===== config.mk =====
export PLATFORM = ihp-sg13g2
export DESIGN_NAME = machine_fifo
export DESIGN_NICKNAME = d
export VERILOG_FILES = /design/src/rtl/machine_fifo_pkg.sv /design/src/rtl/machine_fifo_core.sv /design/src/rtl/machine_fifo.sv
export SDC_FILE = /design/constraint.sdc
export NUM_CORES = 1
export LEC_CHECK = 0
export BUFFER_PORTS_ARGS = -buffer_cell sg13g2_buf_2
export CORE_MARGIN = 22
export CORE_UTILIZATION = 50
export DETAILED_ROUTE_END_ITERATION = 8
export PLACE_DENSITY = 0.73
export SLEW_MARGIN = 20
export SYNTH_ARGS = -nofsm -noshare
export SYNTH_HDL_FRONTEND = slang
export SYNTH_SLANG_ARGS = --single-unit
export TNS_END_PERCENT = 5

===== constraint.sdc =====
create_clock -name clk -period 1.7 [get_ports clk]
set_clock_uncertainty 0.1 [all_clocks]
set_input_delay 0.085 -clock clk [delete_from_list [all_inputs] [get_ports clk]]
set_output_delay 0.085 -clock clk [all_outputs]
set_load 0.01 [all_outputs]

===== src/rtl/machine_fifo_pkg.sv =====
// Shared constants for the machine-facing FIFO pair: default geometry and
// the bit positions of the sticky error flags.
package machine_fifo_pkg;

    localparam int FIFO_DEPTH = 4;
    localparam int FIFO_WIDTH = 32;

    localparam int FLAG_TX_OVER  = 0;
    localparam int FLAG_TX_STALL = 1;
    localparam int FLAG_RX_STALL = 2;
    localparam int FLAG_RX_UNDER = 3;

endpackage


===== src/rtl/machine_fifo_core.sv =====
// Single FWFT FIFO with 2*DEPTH words of storage and a runtime capacity of
// 0, DEPTH or 2*DEPTH; status depends only on the registered pointers.
module fifo_core #(
    parameter  int DEPTH = 4,
    parameter  int WIDTH = 32,
    localparam int AW    = $clog2(2 * DEPTH),
    localparam int CW    = AW + 1
) (
    input  logic             clk,
    input  logic             reset_n,
    input  logic             flush,
    input  logic [CW-1:0]    cap,
    input  logic             wr,
    input  logic [WIDTH-1:0] wdata,
    input  logic             rd,
    output logic [WIDTH-1:0] rdata,
    output logic             empty,
    output logic             full,
    output logic [CW-1:0]    level
);

    logic [WIDTH-1:0] mem [2*DEPTH];
    logic [CW-1:0]    wr_ptr_q, wr_ptr_d;
    logic [CW-1:0]    rd_ptr_q, rd_ptr_d;
    logic [AW-1:0]    mask;
    logic [AW-1:0]    wr_idx;
    logic [AW-1:0]    rd_idx;
    logic             wr_en;
    logic             rd_en;

    // Pointers run freely over CW bits; capacity is a power of two dividing
    // 2^CW, so masking the low bits gives the slot and the top bit acts as wrap.
    assign level  = wr_ptr_q - rd_ptr_q;
    assign empty  = (level == '0);
    assign full   = (level == cap);
    assign mask   = AW'(cap - 1'b1);
    assign wr_idx = wr_ptr_q[AW-1:0] & mask;
    assign rd_idx = rd_ptr_q[AW-1:0] & mask;
    assign wr_en  = wr && !full;
    assign rd_en  = rd && !empty;
    assign rdata  = empty ? '0 : mem[rd_idx];

    always_comb begin
        wr_ptr_d = wr_ptr_q;
        rd_ptr_d = rd_ptr_q;
        if (flush) begin
            wr_ptr_d = '0;
            rd_ptr_d = '0;
        end else begin
            if (wr_en) wr_ptr_d = wr_ptr_q + 1'b1;
            if (rd_en) rd_ptr_d = rd_ptr_q + 1'b1;
        end
    end

    always_ff @(posedge clk or negedge reset_n) begin
        if (!reset_n) begin
            wr_ptr_q <= '0;
            rd_ptr_q <= '0;
        end else begin
            wr_ptr_q <= wr_ptr_d;
            rd_ptr_q <= rd_ptr_d;
        end
    end

    always_ff @(posedge clk) begin
        if (wr_en && !flush) mem[wr_idx] <= wdata;
    end

endmodule


===== src/rtl/machine_fifo.sv =====
// Host-side TX/RX FIFO pair for a push/pull state machine, with bank joining,
// restart flush and sticky write-1-to-clear error flags.
module machine_fifo
    import machine_fifo_pkg::*;
#(
    parameter  int DEPTH = FIFO_DEPTH,
    parameter  int WIDTH = FIFO_WIDTH,
    localparam int LW    = $clog2(2 * DEPTH) + 1
) (
    input  logic             clk,
    input  logic             reset_n,
    input  logic             restart,
    input  logic             join_tx,
    input  logic             join_rx,
    input  logic             tx_wr,
    input  logic [WIDTH-1:0] tx_wdata,
    output logic             tx_full,
    output logic [LW-1:0]    tx_level,
    input  logic             pull,
    output logic [WIDTH-1:0] din,
    output logic             empty,
    input  logic             push,
    input  logic [WIDTH-1:0] dout,
    output logic             full,
    input  logic             rx_rd,
    output logic [WIDTH-1:0] rx_rdata,
    output logic             rx_empty,
    output logic [LW-1:0]    rx_level,
    input  logic [3:0]       flag_clr,
    output logic [3:0]       flags
);

    logic          join_tx_q, join_tx_d;
    logic          join_rx_q, join_rx_d;
    logic [3:0]    flags_q, flags_d;
    logic [3:0]    flag_set;
    logic [LW-1:0] tx_cap;
    logic [LW-1:0] rx_cap;
    logic          flush;

    // Capacity follows the registered join mode so full/empty never see a
    // same-cycle input; a mode change flushes on the edge it is registered.
    always_comb begin
        tx_cap = LW'(DEPTH);
        rx_cap = LW'(DEPTH);
        if (join_tx_q) begin
            tx_cap = LW'(2 * DEPTH);
            rx_cap = '0;
        end else if (join_rx_q) begin
            tx_cap = '0;
            rx_cap = LW'(2 * DEPTH);
        end
    end

    assign flush = restart || (join_tx != join_tx_q) || (join_rx != join_rx_q);

    always_comb begin
        join_tx_d = join_tx;
        join_rx_d = join_rx;
        flag_set  = '0;
        flag_set[FLAG_TX_OVER]  = tx_wr && tx_full;
        flag_set[FLAG_TX_STALL] = pull && empty;
        flag_set[FLAG_RX_STALL] = push && full;
        flag_set[FLAG_RX_UNDER] = rx_rd && rx_empty;
        flags_d = (flags_q & ~flag_clr) | flag_set;
        if (restart) flags_d = '0;
    end

    always_ff @(posedge clk or negedge reset_n) begin
        if (!reset_n) begin
            join_tx_q <= 1'b0;
            join_rx_q <= 1'b0;
            flags_q   <= '0;
        end else begin
            join_tx_q <= join_tx_d;
            join_rx_q <= join_rx_d;
            flags_q   <= flags_d;
        end
    end

    assign flags = flags_q;

    fifo_core #(.DEPTH(DEPTH), .WIDTH(WIDTH)) u_tx (
        .clk     (clk),
        .reset_n (reset_n),
        .flush   (flush),
        .cap     (tx_cap),
        .wr      (tx_wr),
        .wdata   (tx_wdata),
        .rd      (pull),
        .rdata   (din),
        .empty   (empty),
        .full    (tx_full),
        .level   (tx_level)
    );

    fifo_core #(.DEPTH(DEPTH), .WIDTH(WIDTH)) u_rx (
        .clk     (clk),
        .reset_n (reset_n),
        .flush   (flush),
        .cap     (rx_cap),
        .wr      (push),
        .wdata   (dout),
        .rd      (rx_rd),
        .rdata   (rx_rdata),
        .empty   (rx_empty),
        .full    (full),
        .level   (rx_level)
    );

endmodule

==> results of run 1 <==
==> final timing paths <==
kind                                         end  slack [ns]  cells after the start
worst max-delay path             u_rx.mem[7][11]       -0.15                     11
worst max register to register   u_rx.mem[7][11]       -0.15                     11
worst min register to register    u_tx.mem[2][6]        0.21                      1
min in group asynchronous       u_rx.rd_ptr_q[2]        0.31                      2
max in group asynchronous              join_rx_q        0.86                      3
worst min-delay path                    flags[1]        0.11                      5
==> state kept, by name (all words and copies together), names as in the netlist <==
signal / flops
u_tx.wr_ptr_q: 4
u_tx.rd_ptr_q: 4
u_tx.mem: 256
join_rx_q: 1
u_rx.wr_ptr_q: 4
join_tx_q: 1
u_rx.mem: 256
u_rx.rd_ptr_q: 4
flags: 4
==> placed cells by master (no fill, tap or decap), drive strengths merged <==
| master | n |
|---|---|
| dfrbpq | 534 |
| buf | 521 |
| mux2 | 515 |
| tiehi | 512 |
| nand2 | 148 |
| mux4 | 128 |
| dlygate4sd3 | 75 |
| a21oi | 74 |
| nor2 | 31 |
| xnor2 | 25 |
| nor3 | 17 |
| inv | 15 |
| o21ai | 13 |
| nor4 | 9 |
| and2 | 8 |
| nor2b | 8 |
| xor2 | 6 |
| nand2b | 6 |
| nand3 | 5 |
| a22oi | 5 |
| or2 | 5 |
| and4 | 4 |
| or4 | 4 |
| or3 | 4 |
| a221oi | 3 |
| nand3b | 2 |
| and3 | 2 |
| a21o | 1 |
| nand4 | 1 |
| dlygate4sd2 | 1 |
==> cells by family (layout without fill, tap and decap cells) <==
group	after synthesis	in the layout	share of synthesized area
AOI/OAI and AO/OA	96	96	0.0194
xor gates and xnor gates	31	31	0.00966
buffers and inverters	227	612	0.0582
DFF	534	534	0.561
muxes	643	643	0.305
other	1	512	0.000156
and+or+nand+nor	254	254	0.0460
==> metrics by stage <==
step                      utilization  total power, W  instances  hold slack, ns  instance area (um^2)
after floorplan                     -          0.0195       2297          0.0172                 50300
after global placement          0.567          0.0199       2480           0.118                 52300
after detailed placement        0.567          0.0199       2480           0.119                 52300
after CTS                       0.641          0.0323       2678          -0.125                 59100
after global routing            0.646          0.0330       2682          0.0738                 59500
final                           0.646          0.0323       2682           0.110                 59500
==> power by group <==
group / internal [W] / switching, W
combinational: 0.00112 / 0.000813
sequential: 0.0179 / 0.000243
clock: 0.00828 / 0.00390
==> area by class of cell <==
type	instances	area, um^2	share of cell area
Inverter	14	78.0	0.00131
Clock inverter	1	7.26	0.000122
Sequential cell	534	26200	0.440
Clock buffer	97	4400	0.0739
Timing Repair Buffer	500	7050	0.118
Tie cell	512	3720	0.0624
Multi-Input combinational cell	1024	18100	0.304
==> critical path, delay by kind of cell, from the launching register on <==
family | cells | cell delay [ns]
flip-flops | 1 | 0.18
multiplexers | 1 | 0.16
XOR/XNOR | 1 | 0.17
AND/OR/NAND/NOR | 4 | 0.54
buffers and inverters | 4 | 0.46
AO/OA/AOI/OAI | 1 | 0.14
==> repair_timing <==
item,4_1_cts,5_1_grt
endpoints found under the setup margin,528,570
hold buffers,75,1
pin swaps,26,17
endpoints found under the hold margin,531,8
setup buffers,27,3
resized for setup,188,54
==> metal layers <==
metal,vias up,track usage,part of all wire
Metal5,-,0,0
Metal4,0,0.00108,0.017
Metal3,210,0.148,0.43
Metal2,7408,0.230,0.55
Metal1,8213,-,-
==> flow_summary_export.csv, run 1 <==
group,metric,value,unit
finish,fillers,4048,
clock_tree,h-tree-depth,4,
sta,setup_viol,376,
sta,period_minus_slack,1.85,ns
die,die_h,349,um
synthesis,synth_cells,1786,
grt,antenna_found_initial,0,
run_status,violations,"fanout limit, setup timing",
placement,port_buffers,156,
drt,wl_metal3,37.8,mm
drt,metal2_length,48.3,mm
synthesis,netlist_area,0.0466,mm^2
clock_tree,cts-buffers-inserted,84,
setup_path,max_stage_delay,0.29,ns
sta,setup_ws,-0.154,ns
setup_path,crit_arrival,1.97,ns
setup_path,worstReg2RegStart,"u_rx.wr_ptr_q[3]",
die,die_area,0.122,mm^2
drt,routed_wl,87.6,mm
sta,tightestPinTransition,0.316,ns
setup_path,startpoint_type,"flop",
setup_path,required,1.82,ns
grt,grt_pass1_vias,17582,
synthesis,syn_area_per_cell,26.1,um^2
grt,grt_remaining_overflow,0,
sta,fin_crit_sh,1.09,
synthesis,synth_most_common_cell,"dfrbpq_1",
setup_path,critical-path-slowest-cell,"or4_1",
setup_path,critPathKind,"reg -> reg",
setup_path,crit_fanout,6,
clock_tree,cts_num_sinks,534,
synthesis,ys_seq_elements,534,
synthesis,ys_warn_count,1,
clock_tree,root_buffer,"buf_16",
synthesis,synth_seq_area_share,0.561,
clock_tree,cts.clk_slew.worst_paths,0.02,ns
run,drv_cap,0,
synthesis,ys.flop_type,"dfrbpq_1",
clock_tree,clockBufferDepth,3,
sta,max_freq,539,MHz
drt,wl_per_cell,32.7,um
power_and_ir_drop,p_leak,2550,nW
setup_path,crit_path_frequent_cell,"buf_8",
sta,drv_fanout,1,
run_status,status,"finished with violations",
drt,drcViolationCount,0,
finish,final_net_count,2747,
sta,slew_violations,0,
placement,gp_congestion,0.498,
finish,drive_above_1_share,0.199,
synthesis,synth_top_area_frac,0.561,
grt,grt_usage,0.0928,
power_and_ir_drop,p_per_area,542,mW/mm^2
sta,slew_headroom,0.874,
die,io_pins,157,
die,die_w,349,um
grt,grt_start_max_net_pins,17,
hold_path,min_from,"flag_clr[1]",
setup_path,path_cells,"xnor2_1 -> buf_2 -> and2_1 -> a22oi_1 -> nor4_1 -> or4_1 -> buf_1 -> nor2_2 -> buf_8 -> buf_8 -> mux2_1",
sta,tns,-30.34,ns
drt,drtIter0Drc,600,
drt,detail-route-antenna-nets,0,
grt,grt_first_pass_wirelength,132,mm
die,core_area,0.0922,mm^2
die,start_util,0.506,
synthesis,synthTopCellsByCount,"534 x dfrbpq_1, 515 x mux2_1, 148 x nand2_1",
sta,rsz0062_at_grt,"yes",
drt,via_count,15831,
drt,viasPerCell,5.90,
synthesis,yosys.area.top_type,"dfrbpq_1",
finish,antennaDiodeCount,0,
drt,wl_metal4,1.53,mm
clock_tree,insertion_delay,0.33,ns
setup_path,crit_start,"u_rx.wr_ptr_q[3]",
synthesis,ys_top_cells_by_area,"dfrbpq_1 56%, mux2_1 20%, mux4_1 10%, nand2_1 2.3%, buf_8 2.1%",
synthesis,synth.distinct_cells,37,
die,n_tap_cell,0,
drt,detail_route.first_pass.iterations,5,
die,rows,80,
placement,dp_slack,-0.213,ns
finish,synthToLayoutAreaGrowth,27.7,%
setup_path,cp-end-kind,"flop",
placement,dp_hpwl,63.7,mm
hold_path,min_path_type,"in -> reg",
sta,finalHoldViolCount,0,
clock_tree,cts_tree,"built",
power_and_ir_drop,vdd_drop_max,10.5,mV
Note: power is estimated with default switching activity, not from simulation.
==> inputs of run 2 (changes only) <==
--- a/config.mk
+++ b/config.mk
@@ -7,9 +7,8 @@
 export LEC_CHECK = 0
 export BUFFER_PORTS_ARGS = -buffer_cell sg13g2_buf_2
 export CORE_MARGIN = 22
-export CORE_UTILIZATION = 50
+export CORE_UTILIZATION = 25
 export DETAILED_ROUTE_END_ITERATION = 8
-export PLACE_DENSITY = 0.73
 export SLEW_MARGIN = 20
 export SYNTH_ARGS = -nofsm -noshare
 export SYNTH_HDL_FRONTEND = slang
==> flow_summary_export.csv, run 2 (synthesis results as in run 1) <==
group,metric,value,unit
run_status,status,"finished with violations",
run_status,violations,"fanout limit, setup timing",
power_and_ir_drop,p_per_area,536,mW/mm^2
hold_path,min_from,"join_rx",
grt,grt_pass1_vias,17370,
finish,multi_input_comb_area,0.0181,mm^2
setup_path,crit_buf_inv,5,
die,die_h,476,um
finish,fin_util,0.327,
placement,dp_slack,-0.217,ns
run,drv_cap,0,
clock_tree,h-tree-depth,4,
sta,slew_headroom,0.894,
placement,gp_congestion,0.505,
drt,detail_route.first_pass.iterations,4,
finish,reg_top3,"u_rx.mem (256), u_tx.mem (256)",
die,io_pins,157,
drt,detail-route-antenna-nets,0,
grt,grt_start_max_net_pins,17,
drt,via_count,15337,
die,start_util,0.251,
clock_tree,insertion_delay,0.35,ns
clock_tree,clockBufferDepth,3,
finish,final_net_count,2800,
finish,final_area,0.0607,mm^2
setup_path,cp_top_family,"buffers and inverters",
placement,dp_hpwl,67.4,mm
hold_path,min_path_type,"in -> reg",
die,die_area,0.226,mm^2
placement,dpl_cell_area,0.0529,mm^2
setup_path,required,1.82,ns
sta,tightestPinTransition,0.265,ns
power_and_ir_drop,p_leak,8320,nW
setup_path,cp-end-kind,"flop",
clock_tree,cts_num_sinks,534,
drt,viasPerCell,5.61,
finish,mostFrequentLayoutCell,"dfrbpq_1",
clock_tree,cts-buffers-inserted,85,
die,die_w,476,um
sta,period_minus_slack,1.80,ns
setup_path,worstReg2RegStart,"u_rx.rd_ptr_q[3]",
sta,finalHoldViolCount,0,
grt,grt_usage,0.0518,
power_and_ir_drop,total_power,0.0326,W
drt,routed_wl,90.9,mm
drt,drtIter0Drc,507,
finish,final_cell_mix,"526 x dfrbpq_1, 515 x mux2_1, 512 x tiehi",
sta,setup_ws,-0.103,ns
sta,slew_violations,0,
grt,grt_first_pass_wirelength,135,mm
sta,drv_fanout,1,
finish,seq_area,0.0262,mm^2
setup_path,startpoint_type,"flop",
setup_path,path_cells,"xnor2_1 -> buf_2 -> buf_2 -> a21oi_2 -> mux2_1 -> nor3_2 -> or3_2 -> buf_1 -> nor3_2 -> buf_8 -> buf_8 -> mux2_1",
power_and_ir_drop,vdd_drop_max,12.6,mV
clock_tree,cts.clk_slew.worst_paths,0.03,ns
clock_tree,cts_tree,"built",
drt,drcViolationCount,0,
setup_path,max_stage_delay,0.23,ns
placement,port_buffers,156,
finish,drive_above_1_share,0.207,
sta,rsz0062_at_grt,"yes",
setup_path,crit_fanout,7,
sta,setup_viol,424,
die,n_tap_cell,0,
finish,antennaDiodeCount,0,
clock_tree,root_buffer,"buf_16",
sta,tns,-17.86,ns
die,rows,114,
drt,wl_per_cell,33.2,um
setup_path,critical-path-slowest-cell,"or3_2",
setup_path,crit_arrival,1.93,ns
die,core_area,0.186,mm^2
setup_path,crit_start,"u_rx.rd_ptr_q[3]",
sta,fin_crit_sh,1.06,
finish,synthToLayoutAreaGrowth,30.3,%
grt,antenna_found_initial,2,
grt,grt_remaining_overflow,0,
sta,max_freq,555,MHz
setup_path,critPathKind,"reg -> reg",
finish,fillers,11499,
## run 2: final timing paths
check                                        to  slack [ns]  cells past startpoint
worst max register to register  u_rx.mem[2][22]       -0.10                     12
min in group asynchronous              flags[3]        0.34                      2
worst max-delay path            u_rx.mem[2][22]       -0.10                     12
max in group asynchronous              flags[2]        0.83                      3
worst min-delay path                  join_rx_q        0.18                      2
worst min register to register  u_rx.mem[0][16]        0.21                      1
## run 2: layout make-up
type / count / share of cell area
clock buffer: 99 / 0.0736
clock inverter: 1 / 0.0000896
inverter: 14 / 0.00131
multi-input combinational: 1024 / 0.299
sequential: 534 / 0.431
tie: 512 / 0.0612
timing repair buffer: 552 / 0.134
## run 2: per-stage QoR
| stage | instances | hold WS (ns) |
|---|---|---|
| 3_5_place_dp | 2520 | 0.0988 |
| 5_1_grt | 2736 | 0.147 |
| 4_1_cts | 2719 | 0.132 |
| 3_3_place_gp | 2520 | 0.0985 |
| 6_report | 2736 | 0.176 |
| 2_1_floorplan | 2297 | 0.0172 |
## run 2: power by group
| part | total [W] | switching, W | internal, W |
|---|---|---|---|
| clock | 0.0124 | 0.00401 | 0.00840 |
| sequential | 0.0182 | 0.000235 | 0.0179 |
| combinational | 0.00198 | 0.000826 | 0.00115 |
| total | 0.0326 | 0.00508 | 0.0275 |
## run 2: per-layer routing
metal | part of all wire | wire [um] | global-route usage
Metal4 | 0.0051 | 461 | 0
Metal3 | 0.47 | 42700 | 0.0900
Metal2 | 0.53 | 47800 | 0.120
Metal5 | 0.00031 | 28 | 0
## run 2: worst reg2reg max path, stage delays in order (launching register included)
cell	delay, ns
dfrbpq_2	0.18
xnor2_1	0.10
buf_2	0.10
buf_2	0.08
a21oi_2	0.08
mux2_1	0.15
nor3_2	0.06
or3_2	0.23
buf_1	0.10
nor3_2	0.11
buf_8	0.14
buf_8	0.10
mux2_1	0.17
## run 2: timing repair
action | 4_1_cts | 5_1_grt
endpoints found under the setup margin | 561 | 582
hold endpoints to repair | 531 | 0
resized for setup | 211 | 67
hold buffers | 76 | 0
setup buffers | 24 | 17
pin swaps | 27 | 15
